`src/rtl/arbitro_pkg.sv`:
```
// Shared types, defaults and the round-robin pick helper for arbitro_registrador.
package arbitro_pkg;

    localparam int unsigned N_REQ_DEFAULT = 4;
    localparam int unsigned WIDTH_DEFAULT = 4;
    // Widest requester vector the pick helper handles.
    localparam int unsigned MAX_REQ = 8;

    typedef enum logic [1:0] {
        StIdle,
        StGrant,
        StAck
    } state_t;

    typedef struct packed {
        logic       valid;
        logic [2:0] idx;
    } pick_t;

    // First requester at or after ptr with req set, wrapping around n.
    function automatic pick_t rr_pick(input int unsigned n, input logic [2:0] ptr,
                                      input logic [MAX_REQ-1:0] req);
        pick_t       res;
        int unsigned j;
        logic [2:0]  jj;
        res = '0;
        for (int unsigned k = 0; k < MAX_REQ; k++) begin
            j  = (32'(ptr) + k) % n;
            jj = 3'(j);
            if (k < n && !res.valid && req[jj]) begin
                res.valid = 1'b1;
                res.idx   = jj;
            end
        end
        return res;
    endfunction

endpackage

```
`src/rtl/registrador_n.sv`:
```
// WIDTH-bit storage register with load enable and asynchronous active-high reset.
module registrador_n #(
    parameter int unsigned WIDTH = 4
) (
    input  logic             clock,
    input  logic             reset,
    input  logic             load,
    input  logic [WIDTH-1:0] d,
    output logic [WIDTH-1:0] q
);

    // Capture d whenever the arbiter enables a write.
    always_ff @(posedge clock or posedge reset) begin
        if (reset) begin
            q <= '0;
        end else if (load) begin
            q <= d;
        end
    end

endmodule

```
`src/rtl/arbitro_registrador.sv`:
```
// Round-robin arbiter and write sequencer for a shared WIDTH-bit register.
// Optional burst lock feature: define ARBITRO_REGISTRADOR_LOCK_EN.
module arbitro_registrador
    import arbitro_pkg::*;
#(
    parameter int unsigned N_REQ = N_REQ_DEFAULT,
    parameter int unsigned WIDTH = WIDTH_DEFAULT,
    parameter int unsigned IDW   = $clog2(N_REQ)
) (
    input  logic                   clock,
    input  logic                   reset,
    input  logic [N_REQ-1:0]       req,
    input  logic [N_REQ*WIDTH-1:0] dado,
`ifdef ARBITRO_REGISTRADOR_LOCK_EN
    input  logic [N_REQ-1:0]       lock,
`endif
    output logic [N_REQ-1:0]       gnt,
    output logic [N_REQ-1:0]       ack,
    output logic [WIDTH-1:0]       q,
    output logic [IDW-1:0]         dono,
    output logic                   ocupado
);

    state_t             state_q, state_d;
    logic [IDW-1:0]     winner_q, winner_d;
    logic [IDW-1:0]     ptr_q, ptr_d;
    logic [IDW-1:0]     dono_q, dono_d;
    logic [IDW-1:0]     ptr_next;
    logic [MAX_REQ-1:0] req_ext;
    pick_t              pick;
    logic               win_req;
    logic               load;
    logic [N_REQ-1:0]   win_onehot;
    logic               unused_pick_bits;

`ifdef ARBITRO_REGISTRADOR_LOCK_EN
    logic [IDW-1:0]     burst_q, burst_d;
    logic               burst_ok;
`endif

    assign req_ext          = MAX_REQ'(req);
    assign pick             = rr_pick(N_REQ, 3'(ptr_q), req_ext);
    // Upper index bits are always zero when N_REQ is small.
    assign unused_pick_bits = ^pick.idx;
    assign win_req          = req[winner_q];
    assign ptr_next         = (winner_q == IDW'(N_REQ - 1)) ? '0 : winner_q + 1'b1;
    assign win_onehot       = N_REQ'(1) << winner_q;

`ifdef ARBITRO_REGISTRADOR_LOCK_EN
    assign burst_ok = lock[winner_q] && win_req && (burst_q < IDW'(N_REQ - 1));
`endif

    // Next-state logic: arbitration in idle, write or abort in grant, rotation in ack.
    always_comb begin
        state_d  = state_q;
        winner_d = winner_q;
        ptr_d    = ptr_q;
        dono_d   = dono_q;
        load     = 1'b0;
`ifdef ARBITRO_REGISTRADOR_LOCK_EN
        burst_d  = burst_q;
`endif
        unique case (state_q)
            StIdle: begin
                if (pick.valid) begin
                    winner_d = IDW'(pick.idx);
                    state_d  = StGrant;
                end
            end
            StGrant: begin
                if (win_req) begin
                    load    = 1'b1;
                    dono_d  = winner_q;
                    state_d = StAck;
                end else begin
                    // Winner withdrew: abort without writing or rotating.
                    state_d = StIdle;
`ifdef ARBITRO_REGISTRADOR_LOCK_EN
                    burst_d = '0;
`endif
                end
            end
            StAck: begin
`ifdef ARBITRO_REGISTRADOR_LOCK_EN
                if (burst_ok) begin
                    state_d = StGrant;
                    burst_d = burst_q + 1'b1;
                end else begin
                    state_d = StIdle;
                    ptr_d   = ptr_next;
                    burst_d = '0;
                end
`else
                state_d = StIdle;
                ptr_d   = ptr_next;
`endif
            end
            default: state_d = StIdle;
        endcase
    end

    // State, winner, rotation pointer and last-writer registers.
    always_ff @(posedge clock or posedge reset) begin
        if (reset) begin
            state_q  <= StIdle;
            winner_q <= '0;
            ptr_q    <= '0;
            dono_q   <= '0;
        end else begin
            state_q  <= state_d;
            winner_q <= winner_d;
            ptr_q    <= ptr_d;
            dono_q   <= dono_d;
        end
    end

`ifdef ARBITRO_REGISTRADOR_LOCK_EN
    // Consecutive locked writes granted to the current winner.
    always_ff @(posedge clock or posedge reset) begin
        if (reset) begin
            burst_q <= '0;
        end else begin
            burst_q <= burst_d;
        end
    end
`endif

    // Outputs decoded from registered state only.
    always_comb begin
        gnt     = (state_q != StIdle) ? win_onehot : '0;
        ack     = (state_q == StAck) ? win_onehot : '0;
        ocupado = (state_q != StIdle);
        dono    = dono_q;
    end

    registrador_n #(
        .WIDTH (WIDTH)
    ) u_reg (
        .clock (clock),
        .reset (reset),
        .load  (load),
        .d     (dado[winner_q*WIDTH +: WIDTH]),
        .q     (q)
    );

    logic unused_ok;
    assign unused_ok = unused_pick_bits;

endmodule

```
`config.mk`:
```
export PLATFORM = asap7
export DESIGN_NAME = arbitro_registrador
export DESIGN_NICKNAME = d
export VERILOG_FILES = /design/src/rtl/arbitro_pkg.sv /design/src/rtl/registrador_n.sv /design/src/rtl/arbitro_registrador.sv
export SDC_FILE = /design/constraint.sdc
export NUM_CORES = 1
export LEC_CHECK = 0
export BUFFER_PORTS_ARGS = -buffer_cell BUFx2_ASAP7_75t_R
export CAP_MARGIN = 20
export CORE_UTILIZATION = 51
export CORNER = WC
export DETAILED_ROUTE_END_ITERATION = 10
export PLACE_DENSITY = 0.87
export SLEW_MARGIN = 10
export SYNTH_ARGS = -nofsm -noshare
export SYNTH_HDL_FRONTEND = slang
export SYNTH_HIERARCHICAL = 1
export SYNTH_MINIMUM_KEEP_SIZE = 0
export SYNTH_SLANG_ARGS = --single-unit
```
`constraint.sdc`:
```
# times in ps, capacitances in fF
create_clock -name clock -period 510 [get_ports clock]
set_input_delay 51 -clock clock [delete_from_list [all_inputs] [get_ports clock]]
set_output_delay 51 -clock clock [all_outputs]
set_load 2 [all_outputs]
```
======== Yosys cells after proc, flatten, opt, wreduce, memory -nomap -nowiden ========
Index checks and enable logic that the tools add are counted.
storage, ports and cells
  word-level logic and storage cells ...... 52
  flip-flop bits (word level) ............. 12
  output and inout port bits .............. 15
  bits of input ports ..................... 22
cells by class
  order comparisons ....................... 5
  add/subtract/negate cells ............... 4
  reductions and logical operators ........ 10
  equal/unequal tests ..................... 4
  shifts and indexed selects .............. 2
  muxes and demuxes ....................... 22
operators with widths
  cell                                                         count
  2-to-1 mux 4 bit                                             6
  less-than comparator 2 x 4 -> 1 bit (second input constant)  4
  indexed part select 16 x 5 -> 4 bit                          1
  binary-select mux 1 bit (select 2 bit)                       5
  2-to-1 mux 1 bit                                             7
  2-to-1 mux 2 bit                                             3
  adder 2 x 1 -> 2 bit (second input constant)                 2
  adder 2 bit (second input constant)                          2
  == test 2 bit (second input constant)                        2
  case mux 2 bit (2 select lines)                              1
  AND reduction 2 bit                                          2
  << shifter 1 x 2 -> 4 bit (first input constant)             1
  logical AND 1 bit                                            3
  logical NOT 1 bit                                            3
  less-than comparator 2 x 3 -> 1 bit (second input constant)  1
  == test 2 x 1 -> 1 bit (second input constant)               1
  logical NOT 2 bit                                            1
  inequality test 2 bit (second input constant)                1
  nonzero test 2 bit                                           1

======== Depth between registers and ports, before layout ========
Gate-level depths: netlist (run 1).
  depth after elaboration ................. 14
  gate-level depth with buffers ........... 9
  depth with buffers taken out ............ 7

======== By module ========
Netlist (run 1), hierarchy kept.
modules (own cells, without submodules)
  module               area each (µm²)  seq. area each (µm²)  cells each  instances
  arbitro_registrador  11.606           3.033                 100         1
  registrador_n        2.858            1.516                 23          1

======== Least setup slack after synthesis (run 1) ========
Ideal clock, no wire load.
  kind .................................... register -> register
  from .................................... register winner_q[0]
  to ...................................... register u_reg.q[1]
  data required time ...................... 475.9 ps
  arrival time ............................ 337.9 ps
  setup slack ............................. 138.0 ps
  period minus slack after synthesis ...... 372.0 ps
  library setup time ...................... 34.1 ps
  cell stages (with the launch flop) ...... 10
  buffers on the path ..................... 2
  cell sequence ........................... DFFASRHQNx1 -> BUFx2 -> INVx1 -> BUFx2 -> AO21x1 -> OR2x2 -> OA21x2 -> INVx1 -> NAND2x1 -> OA21x2
between the ends
  cells in the longest elaborated chain, start to end .. 4
  elaborated cells on any way between the ends .. 5
  those cells by class .................... shift (1); mux (4)
ends and longest elaborated chain
  element                                 RTL line                    RTL
  start, declared                         arbitro_registrador.sv:25   logic [IDW-1:0] winner_q, winner_d;
  start signal, assigned                  arbitro_registrador.sv:111  winner_q <= winner_d;
  binary-select mux 1 bit (select 2 bit)  arbitro_registrador.sv:45   assign win_req = req[winner_q];
  2-to-1 mux 1 bit (implied by the code)  arbitro_registrador.sv:45
  2-to-1 mux 1 bit                        arbitro_registrador.sv:71   if (win_req) begin
  2-to-1 mux 1 bit                        arbitro_registrador.sv:63   unique case (state_q)
  end signal, assigned                    registrador_n.sv:15         q <= '0;
  end signal, assigned                    registrador_n.sv:17         q <= d;
  end, declared                           registrador_n.sv:9          output logic [WIDTH-1:0] q
Parallel ways exist; a longest one is shown, timed or not. The select of a mux whose other input is x is not followed.
A chain may end at the register's enable or synchronous reset.

======== Worst setup path in the final report (run 1) ========
  from .................................... register winner_q[0]
  to ...................................... register u_reg.q[0]
between the ends
  cells in the longest elaborated chain, start to end .. 4
  elaborated cells on any way between the ends .. 5
  those cells by class .................... shift (1); mux (4)
ends and longest elaborated chain
  element                                 RTL line                   RTL
  binary-select mux 1 bit (select 2 bit)  arbitro_registrador.sv:45
  2-to-1 mux 1 bit (implied by the code)  arbitro_registrador.sv:45
  2-to-1 mux 1 bit                        arbitro_registrador.sv:71
  2-to-1 mux 1 bit                        arbitro_registrador.sv:63
  named net load                          arbitro_registrador.sv:32  logic load;
The timed path passes the listed nets, and every way through them passes these cells. The select of a mux whose other input is x is not followed.

==> flow_summary_export.csv, run 1 <==
group,metric,value,unit
clocking,htreeDepth,1,
worst_setup_path,cp_slowest_cell,"DFFASRHQNx1",
clocking,cts_buffer_depth,2,
floorplanning,ioPinCount,37,
logic_synthesis,yosysTopAreaCellShare,31.45,%
clocking,cts_inserted_buffers,3,
worst_setup_path,cp_max_fo,12,
placed_design,dp_hpwl,244.9,um
worst_setup_path,critPathLaunch,"winner_q[0]",
pwr,p_leak,184.2,nW
worst_setup_path,slowest_delay,135,ps
logic_synthesis,syn_avg_cell_area,0.1176,um2
clocking,clk_pin_slew,36,ps
layout,drive_gt1_share,47.65,%
layout,finalInstanceArea,18.66,um2
logic_synthesis,yosys-top-cells-count,"INVx1 (21), AND2x2 (14), OA21x2 (13)",
drt,m2Wirelength,94,um
sta,setup_viol,0,
worst_setup_path,critical_path_class,"register to register",
drt,m4_length,30,um
layout,layout.nets,193,
global_route,global_route.usage.m3,16.15,%
worst_setup_path,worstPathArrival,467,ps
layout,utilization,68.74,%
logic_synthesis,netlist_top_cells_area,"DFFASRHQNx1 (31%), OA21x2 (9.2%), AND2x2 (8.5%), AO21x1 (6.7%), INVx1 (6.4%)",
drt,wl_per_cell,1.428,um
floorplanning,die_area,53.66,um2
placed_design,port_buffers,36,
global_route,grt_first_pass_wirelength,509,um
layout,n_antenna_cell,0,
outcome,status,"complete, no violations",
sta,period_needed,435.3,ps
logic_synthesis,synth_largest_area_cell,"DFFASRHQNx1",
global_route,use_m4,3.140,%
drt,firstDrtPassIters,2,
sta,relSlewSlack,56.52,%
clocking,cts.sinks,12,
run,maxCapViolCount,0,
global_route,use_m2,13.94,%
worst_setup_path,worstReg2RegEnd,"u_reg/q[0]",
worst_setup_path,r2r_slack,75,ps
sta,tightest_slew,139.1,ps
min_path,hp-class,"input pin to asynchronous set/reset pin",
worst_setup_path,worstRegToRegCells,5,
placed_design,place.gp.congestion,0.5300,
worst_setup_path,start_kind,"register",
sta,finalCritPeriodShare,85.35,%
worst_setup_path,crit_chain,"BUFx2 -> OA211x2 -> NOR3x1 -> NAND2x1 -> OA21x2",
logic_synthesis,syn_inst,123,
pwr,peakVddDrop,5.498,mV
sta,fin_worst_skew,5.651,ps
worst_setup_path,cp_top_family,"flip-flops",
logic_synthesis,synth.distinct_cells,23,
clocking,clkLatencyLatePin,61,ps
floorplanning,rows,19,
drt,dr_wl_m3,154,um
clocking,cts_resized,0,
drt,drc,0,
logic_synthesis,synthArstFlopShare,100.0,%
layout,nFillCells,169,
global_route,grt_overflow_total,0,
drt,drtIter0Drc,10,
global_route,grt_pass1_vias,1301,
sta,final_hold_viol_count,0,
placed_design,dp_cells,203,
logic_synthesis,yosys_most_used_dff,"DFFASRHQNx1",
worst_setup_path,path_buf_inv,1,
global_route,grt_max_degree,13,
floorplanning,core_area,27.15,um2
sta,rsz0062_at_grt,"no",
drt,vias_per_cell,5.962,
floorplanning,die_y,7.325,um
clocking,post-cts-setup-buffer-count,0,
sta,slew_violations,0,
layout,instances_no_fill,208,
worst_setup_path,cp-end-kind,"register",
global_route,grtUsageTotal,7.411,%
pwr,pwr_density_cell,9869,nW/um2
logic_synthesis,netlist_area,14.46,um2
placed_design,place_area,18.20,um2
drt,routed_wl,297,um
logic_synthesis,ys_warn_count,33,
sta,fin_tns_setup,0,ps
drt,vias,1240,
logic_synthesis,ys_seq_elements,12,
sta,fmax,2297,MHz
clocking,cts_tree,"built",
floorplanning,chipWidth,7.325,um
worst_setup_path,timing.rr.start,"winner_q[0]",
logic_synthesis,yosysMostFrequentCell,"INVx1",
floorplanning,start_util,53.27,%
layout,area_delta_synth_final,29.04,%
clocking,cts-root-buf,"BUFx2",
drt,antenna_left,0,
logic_synthesis,seq_area_frac_synth,31.45,%
global_route,grt_busiest_layer,"M3",
worst_setup_path,critical_path_required,541,ps
what timing repair did:
action | CTS | global route
endpoints found under the hold margin | 4 | 0
endpoints found under the setup margin | 0 | 0
hold buffers | 1 | 0
final cells by class:
cell class | instances | area [um2] | share of cell area [%]
multi-input cells | 81 | 8.238 | 44.14
flip-flops and latches | 12 | 4.549 | 24.38
repair buffers | 39 | 2.843 | 15.23
well taps | 38 | 1.108 | 5.937
inverters | 22 | 1.006 | 5.391
tie cells | 12 | 0.5249 | 2.812
clock buffers | 4 | 0.3937 | 2.109
stage by stage:
step | hold WS (ps) | power, W | setup WS (ps)
final | 24.60 | 0.0001842 | 74.69
after global routing | 24.89 | 0.0001922 | 55.62
after CTS | 23.97 | 0.0001849 | 75.91
after detailed placement | 66.05 | 0.0001678 | 81.60
after global placement | 65.66 | 0.0001658 | 95.03
after floorplan | 35.59 | 0.0001488 | 138.0
worst max path at each step:
stage / slack (ps) / depth (start not counted) / endpoint
CTS: 76 / 5 / u_reg/q[0]
detailed placement: 82 / 5 / u_reg/q[0]
global placement: 95 / 5 / u_reg/q[0]
global route: 56 / 5 / u_reg/q[0]
floorplan: 138 / 9 / u_reg/q[1]
finish: 75 / 5 / u_reg/q[0]
placed cells by master, fill, tap and decap left out:
| cell type | synthesis | layout |
|---|---|---|
| OA211x2 | 4 | 4 |
| AOI221x1 | 1 | 1 |
| OR2x2 | 4 | 4 |
| INVx1 | 21 | 21 |
| NAND2x1 | 10 | 10 |
| DFFASRHQNx1 | 12 | 12 |
| BUFx2 | 4 | 42 |
| NOR3x1 | 2 | 2 |
| NOR2x1 | 4 | 4 |
| OAI22x1 | 1 | 1 |
| OR3x1 | 2 | 2 |
| BUFx8 | 0 | 1 |
| NAND3x2 | 1 | 1 |
| AO22x1 | 1 | 1 |
| OR4x1 | 4 | 4 |
| OA21x2 | 13 | 13 |
| TIEHIx1 | 2 | 12 |
| AOI211x1 | 1 | 1 |
| AND2x2 | 14 | 14 |
| INVx4 | 1 | 1 |
| AND3x1 | 7 | 7 |
| OA31x2 | 1 | 1 |
| AO21x1 | 11 | 11 |
registers in the layout, indices dropped and copies added, names as in the netlist:
register / cells
ptr_q: 2
dono: 2
u_reg/q: 4
winner_q: 2
state_q: 2
logic make-up after synthesis:
family,after synthesis,synth area share [%]
compound gates,33,25.10
buf+inv,28,10.99
flops,12,31.45
other cells,2,0.6048
simple gates,48,31.85
routing by layer:
layer / share of wire [%] / up-vias
M3: 52 / 69
M7: 0 / -
M5: 6.1 / 0
M1: - / 482
M2: 32 / 667
M6: 0 / 0
M4: 10 / 22
worst reg2reg max path, delay by kind of cell (launching register included):
family	cells	stage delay, ps
AO/OA/AOI/OAI	2	99
buffers and inverters	1	71
flip-flops	1	135
AND/OR/NAND/NOR	2	100
power breakdown:
part	internal, W	total [W]	leakage, nW	switching (W)
clock network	0.00000982	0.0000168	6.13	0.00000699
registers	0.0000392	0.0000529	31.0	0.0000137
logic	0.0000595	0.000115	147	0.0000548
total	0.000109	0.000184	184	0.0000755
No activity file was read; power rests on OpenSTA's default activity.
==> run 2: changes to the inputs <==
--- a/config.mk
+++ b/config.mk
@@ -5,12 +5,13 @@
 export SDC_FILE = /design/constraint.sdc
 export NUM_CORES = 1
 export LEC_CHECK = 0
+export ABC_AREA = 1
 export BUFFER_PORTS_ARGS = -buffer_cell BUFx2_ASAP7_75t_R
 export CAP_MARGIN = 20
-export CORE_UTILIZATION = 51
+export CORE_UTILIZATION = 52
 export CORNER = WC
 export DETAILED_ROUTE_END_ITERATION = 10
-export PLACE_DENSITY = 0.87
+export PLACE_DENSITY = 0.88
 export SLEW_MARGIN = 10
 export SYNTH_ARGS = -nofsm -noshare
 export SYNTH_HDL_FRONTEND = slang
==> flow_summary_export.csv, run 2 <==
group,metric,value,unit
worst_setup_path,crit_chain,"INVx1 -> NOR2x1 -> AO22x1 -> NOR2x1 -> NOR2x2 -> NAND2x2 -> OAI21x1",
worst_setup_path,timing.rr.start,"winner_q[1]",
logic_synthesis,seq_area_frac_synth,28.26,%
placed_design,dp_hpwl,289.5,um
logic_synthesis,ys_warn_count,33,
drt,drtIter0Drc,23,
layout,largest_reg_flops,4,
drt,dr_wl_m3,168,um
layout,layout.nets,203,
drt,firstDrtPassIters,2,
drt,m4_length,27,um
sta,final_hold_viol_count,0,
floorplanning,rows,20,
drt,highest_layer,"M5",
logic_synthesis,yosys-top-cells-count,"NOR2x1 (25), INVx1 (19), OAI21x1 (17)",
global_route,grtUsageTotal,7.558,%
clocking,htreeDepth,1,
pwr,pwr_density_cell,10540,nW/um2
worst_setup_path,r2r_slack,56,ps
clocking,clk_pin_slew,32,ps
worst_setup_path,critPathLaunch,"winner_q[1]",
clocking,cts_buffer_depth,2,
clocking,clkLatencyLatePin,59,ps
sta,rsz0062_at_grt,"no",
worst_setup_path,crit_end,"u_reg/q[0]",
sta,relSlewSlack,64.36,%
min_path,hp-class,"input pin to asynchronous set/reset pin",
logic_synthesis,synth_largest_area_cell,"DFFASRHQNx1",
logic_synthesis,synth.distinct_cells,19,
pwr,p_leak,187.8,nW
worst_setup_path,cp_top_family,"simple AND/OR/NAND/NOR gates",
worst_setup_path,critical_path_required,565,ps
logic_synthesis,synthArstFlopShare,100.0,%
worst_setup_path,worstReg2RegEnd,"u_reg/q[0]",
clocking,cts_tree,"built",
layout,layout_commonest_cell,"BUFx2",
logic_synthesis,yosysMostFrequentCell,"NOR2x1",
floorplanning,die_y,7.563,um
worst_setup_path,cp-end-kind,"register",
global_route,grt_first_pass_wirelength,550,um
worst_setup_path,critical_path_class,"register to register",
logic_synthesis,yosys_most_used_dff,"DFFASRHQNx1",
worst_setup_path,cp_slowest_cell,"DFFASRHQNx1",
drt,vias_per_cell,5.653,
layout,final_cell_mix,"BUFx2 (40), NOR2x1 (25), INVx1 (19)",
logic_synthesis,synth_xor_area_share,0.9964,%
outcome,status,"complete, no violations",
sta,period_needed,454.4,ps
global_route,grt_overflow_total,0,
logic_synthesis,synth_compound_area_share,24.82,%
logic_synthesis,synth_comb_area_leader,"simple AND/OR/NAND/NOR gates",
pwr,peakVddDrop,5.915,mV
logic_synthesis,netlist_area,16.10,um2
sta,fin_worst_skew,4.405,ps
worst_setup_path,worstPathArrival,509,ps
drt,drc,0,
worst_setup_path,worstRegToRegCells,7,
clocking,cts_resized,0,
logic_synthesis,synthSimpleGateAreaFrac,34.42,%
global_route,grt_pass1_vias,1277,
floorplanning,die_area,57.20,um2
sta,setup_viol,0,
clocking,cts_inserted_buffers,3,
logic_synthesis,ys_seq_elements,12,
clocking,cts_hold_buf,1,
sta,slew_violations,0,
drt,wl_per_cell,1.470,um
sta,finalCritPeriodShare,89.09,%
drt,routed_wl,322,um
clocking,cts.sinks,12,
layout,area_delta_synth_final,23.73,%
drt,antenna_left,0,
sta,tightest_slew,114.0,ps
run,maxCapViolCount,0,
floorplanning,ioPinCount,37,
placed_design,place.gp.congestion,0.4683,
global_route,grt_max_degree,17,
logic_synthesis,yosysTopAreaCellShare,28.26,%
placed_design,port_buffers,36,
logic_synthesis,syn_avg_cell_area,0.1229,um2
layout,drive_gt1_share,36.87,%
logic_synthesis,syn_inst,131,
layout,n_antenna_cell,0,
placed_design,preCtsSetupSlack,59.61,ps
floorplanning,core_area,29.74,um2
sta,fin_tns_setup,0,ps
worst_setup_path,slowest_delay,116,ps
sta,fin_ws,55.62,ps
logic_synthesis,netlist_top_cells_area,"DFFASRHQNx1 (28%), NOR2x1 (14%), OAI21x1 (12%), AND2x2 (8.2%), NAND2x1 (7.1%)",
floorplanning,chipWidth,7.563,um
layout,regMostFlops,"u_reg/q",
clocking,cts-root-buf,"BUFx2",
worst_setup_path,worst_path_most_repeated_cell,"NOR2x1",
logic_synthesis,synthAdderAreaFrac,0,%
worst_setup_path,start_kind,"register",
worst_setup_path,crit_cells,7,
drt,m2Wirelength,97,um
drt,vias,1238,
worst_setup_path,cp_max_fo,10,
clocking,post-cts-setup-buffer-count,0,
worst_setup_path,path_buf_inv,1,
floorplanning,start_util,54.12,%
sta,fmax,2201,MHz
-- run 2: changes by cell type after synthesis, moves of 5 or more --
cell,change
AND3x1,-7
NOR2x1,+21
OAI21x1,+17
OA21x2,-13
AO21x1,-10
AO22x1,+5
AO221x1,+5
-- run 2: worst min-delay path by stage --
| stage | slack, ps | end | start | depth (start not counted) |
|---|---|---|---|---|
| 2_1_floorplan | 36 | u_reg/q[0] | reset | 1 |
| 3_3_place_gp | 65 | u_reg/q[1] | reset | 2 |
| 3_5_place_dp | 66 | u_reg/q[3] | reset | 2 |
| 4_1_cts | 24 | u_reg/q[3] | reset | 3 |
| 5_1_grt | 23 | u_reg/q[3] | reset | 3 |
| 6_report | 25 | u_reg/q[3] | reset | 3 |
-- run 2: layout make-up --
cell class	count	area [um2]
Fill cell	172	9.827
Multi-Input combinational cell	93	9.696
Sequential cell	12	4.549
Timing Repair Buffer	38	2.785
Tap cell	40	1.166
Inverter	21	0.9769
Tie cell	12	0.5249
Clock buffer	3	0.2187
-- run 2: per-layer routing --
layer,vias to the layer above,global-route usage [%]
M4,31,1.996
M3,63,16.61
M6,0,0
M1,500,-
M5,0,4.221
M7,-,0
M2,644,13.96
-- run 2: power breakdown --
part | switching (W) | internal, W
clock network | 0.00000644 | 0.00000472
registers | 0.00000911 | 0.0000376
logic | 0.0000924 | 0.0000595
-- run 2: through the flow --
step | total power [W] | area (um2) | instances | hold slack [ps] | util [%]
after global placement | 0.0001959 | 19.62 | 215 | 65.14 | 65.98
after detailed placement | 0.0001998 | 19.62 | 215 | 65.94 | 65.98
final | 0.0002100 | 19.92 | 219 | 25.35 | 66.96
after floorplan | 0.0001847 | 16.53 | 141 | 35.59 | -
after global routing | 0.0002203 | 19.92 | 219 | 23.45 | 66.96
after CTS | 0.0002108 | 19.92 | 219 | 24.36 | 66.96
-- run 2: logic make-up (layout without fill, tap and decap cells) --
| kind of cell | Yosys count | count (layout) |
|---|---|---|
| AO/OA/AOI/OAI | 32 | 32 |
| XOR/XNOR | 1 | 1 |
| other | 2 | 12 |
| flip-flops | 12 | 12 |
| buffers and inverters | 24 | 62 |
| AND/OR/NAND/NOR | 60 | 60 |
-- run 2: worst reg2reg max path: stages (launching register included) --
cell	delay, ps
DFFASRHQNx1	116
INVx1	53
NOR2x1	50
AO22x1	57
NOR2x1	44
NOR2x2	69
NAND2x2	39
OAI21x1	22
==> run 3: changes to the inputs <==
--- a/config.mk
+++ b/config.mk
@@ -8,10 +8,10 @@
 export ABC_AREA = 1
 export BUFFER_PORTS_ARGS = -buffer_cell BUFx2_ASAP7_75t_R
 export CAP_MARGIN = 20
-export CORE_UTILIZATION = 52
+export CORE_UTILIZATION = 56
 export CORNER = WC
 export DETAILED_ROUTE_END_ITERATION = 10
-export PLACE_DENSITY = 0.88
+export PLACE_DENSITY = 0.93
 export SLEW_MARGIN = 10
 export SYNTH_ARGS = -nofsm -noshare
 export SYNTH_HDL_FRONTEND = slang
==> constraint.sdc (replaced) <==
# times in ps, capacitances in fF
create_clock -name clock -period 560 [get_ports clock]
set_input_delay 56 -clock clock [delete_from_list [all_inputs] [get_ports clock]]
set_output_delay 56 -clock clock [all_outputs]
set_load 2 [all_outputs]
==> flow_summary_export.csv, run 3 (synthesized netlist as in run 2, its figures left out) <==
group,metric,value,unit
sta,relSlewSlack,56.81,%
sta,final_hold_viol_count,0,
pwr,pwr_density_cell,9784,nW/um2
floorplanning,ioPinCount,37,
run,maxCapViolCount,0,
clocking,cts-root-buf,"BUFx2",
sta,fmax,2230,MHz
layout,instances_no_fill,217,
layout,final_cell_mix,"BUFx2 (40), NOR2x1 (25), INVx1 (19)",
pwr,clkPwrFrac,7.9,%
global_route,grt_pass1_vias,1259,
clocking,cts.sinks,12,
worst_setup_path,cp-end-kind,"register",
global_route,grtUsageTotal,7.455,%
placed_design,port_buffers,36,
layout,utilization,73.47,%
floorplanning,die_y,7.361,um
sta,rsz0062_at_grt,"no",
placed_design,place.gp.congestion,0.4913,
clocking,cts_buffer_depth,2,
min_path,hp-class,"input pin to asynchronous set/reset pin",
floorplanning,die_area,54.18,um2
layout,nFillCells,142,
clocking,post-cts-setup-buffer-count,0,
layout,area_delta_synth_final,23.92,%
pwr,switchingPower,0.00009780,W
sta,tightest_slew,138.2,ps
drt,drtIter0Drc,29,
drt,antenna_left,0,
layout,regMostFlops,"u_reg/q",
layout,drive_gt1_share,36.87,%
clocking,cts_tree,"built",
outcome,status,"complete, no violations",
drt,drc,0,
clocking,htreeDepth,1,
sta,setup_viol,0,
layout,n_antenna_cell,0,
global_route,grt_max_degree,17,
clocking,cts_resized,0,
pwr,seqPwrFrac,21.7,%
worst_setup_path,worstRegToRegCells,6,
layout,layout_commonest_cell,"BUFx2",
pwr,peakVddDrop,5.417,mV
clocking,clk_pin_slew,34,ps
layout,layout.nets,202,
drt,vias,1245,
clocking,clkLatencyLatePin,60,ps
global_route,grt_overflow_total,0,
drt,routed_wl,307,um
clocking,cts_inserted_buffers,3,
pwr,internal_power,0.00009716,W
floorplanning,start_util,59.29,%
drt,wl_per_cell,1.415,um
worst_setup_path,cp_max_fo,10,
worst_setup_path,r2r_slack,112,ps
sta,fin_worst_skew,4.537,ps
sta,slew_violations,0,
worst_setup_path,timing.rr.start,"winner_q[1]",
pwr,power_frac_comb,70.4,%
placed_design,preCtsSetupSlack,114.3,ps
sta,fin_ws,111.7,ps
sta,period_needed,448.3,ps
worst_setup_path,critical_path_required,590,ps
floorplanning,rows,19,
worst_setup_path,critical_path_class,"register to register",
placed_design,dp_hpwl,274.2,um
worst_setup_path,start_kind,"register",
drt,vias_per_cell,5.737,
floorplanning,core_area,27.15,um2
placed_design,dp_cells,213,
worst_setup_path,worstPathArrival,478,ps
worst_setup_path,worstReg2RegEnd,"u_reg/q[2]",
drt,firstDrtPassIters,2,
sta,fin_tns_setup,0,ps
layout,largest_reg_flops,4,
sta,holdWs,3.144,ps
floorplanning,chipWidth,7.361,um
clocking,cts_hold_buf,0,
pwr,swShare,50.12,%
sta,finalCritPeriodShare,80.06,%
pwr,p_leak,189.7,nW
global_route,grt_first_pass_wirelength,503,um
-- run 3: cell count changes in the layout (fill, tap and decap cells not counted) --
cell / delta
BUFx8: +1
BUFx3: -1
-- run 3: worst max-delay path: stages, from the launching register on --
cell	delay, ps
DFFASRHQNx1	116
INVx1	50
NOR2x1	48
AO22x1	57
NOR2x1	45
NOR2x2	69
OAI21x1	32
-- run 3: cell type report --
cell class | count | area, um2 | share of cell area [%]
Multi-Input combinational cell | 93 | 9.696 | 48.61
Sequential cell | 12 | 4.549 | 22.81
Timing Repair Buffer | 37 | 2.697 | 13.52
Tap cell | 38 | 1.108 | 5.556
Inverter | 21 | 0.9769 | 4.898
Tie cell | 12 | 0.5249 | 2.632
Clock buffer | 4 | 0.3937 | 1.974
-- run 3: power groups by stage --
| stage | logic (W) | registers [W] | clock network [W] |
|---|---|---|---|
| after CTS | 0.000138 | 0.0000424 | 0.0000155 |
| after global placement | 0.000135 | 0.0000426 | 0 |
| after floorplan | 0.000126 | 0.0000422 | 0 |
| final | 0.000137 | 0.0000424 | 0.0000154 |
| after global routing | 0.000144 | 0.0000429 | 0.0000160 |
| after detailed placement | 0.000138 | 0.0000429 | 0 |
-- run 3: how the worst max path moves through the flow --
stage	from	endpoint	slack, ps	cells past startpoint
floorplan	winner_q[1]	u_reg/q[0]	144	7
global placement	winner_q[1]	u_reg/q[0]	129	6
detailed placement	winner_q[1]	u_reg/q[2]	114	6
CTS	winner_q[1]	u_reg/q[2]	113	6
global route	winner_q[1]	u_reg/q[2]	97	7
finish	winner_q[1]	u_reg/q[2]	112	6
-- run 3: routing by layer --
layer / track usage (%) / vias up / wire length [um]
M4: 1.932 / 28 / 25
M7: 0 / - / 0
M1: - / 499 / -
M2: 13.21 / 650 / 89
M5: 2.963 / 0 / 20
M3: 17.76 / 68 / 171
M6: 0 / 0 / 0
-- run 3: through the flow --
stage	power, W	area, um2
3_5_place_dp	0.0001808	19.55
6_report	0.0001951	19.95
5_1_grt	0.0002033	19.95
2_1_floorplan	0.0001682	16.53
4_1_cts	0.0001960	19.95
3_3_place_gp	0.0001779	19.55
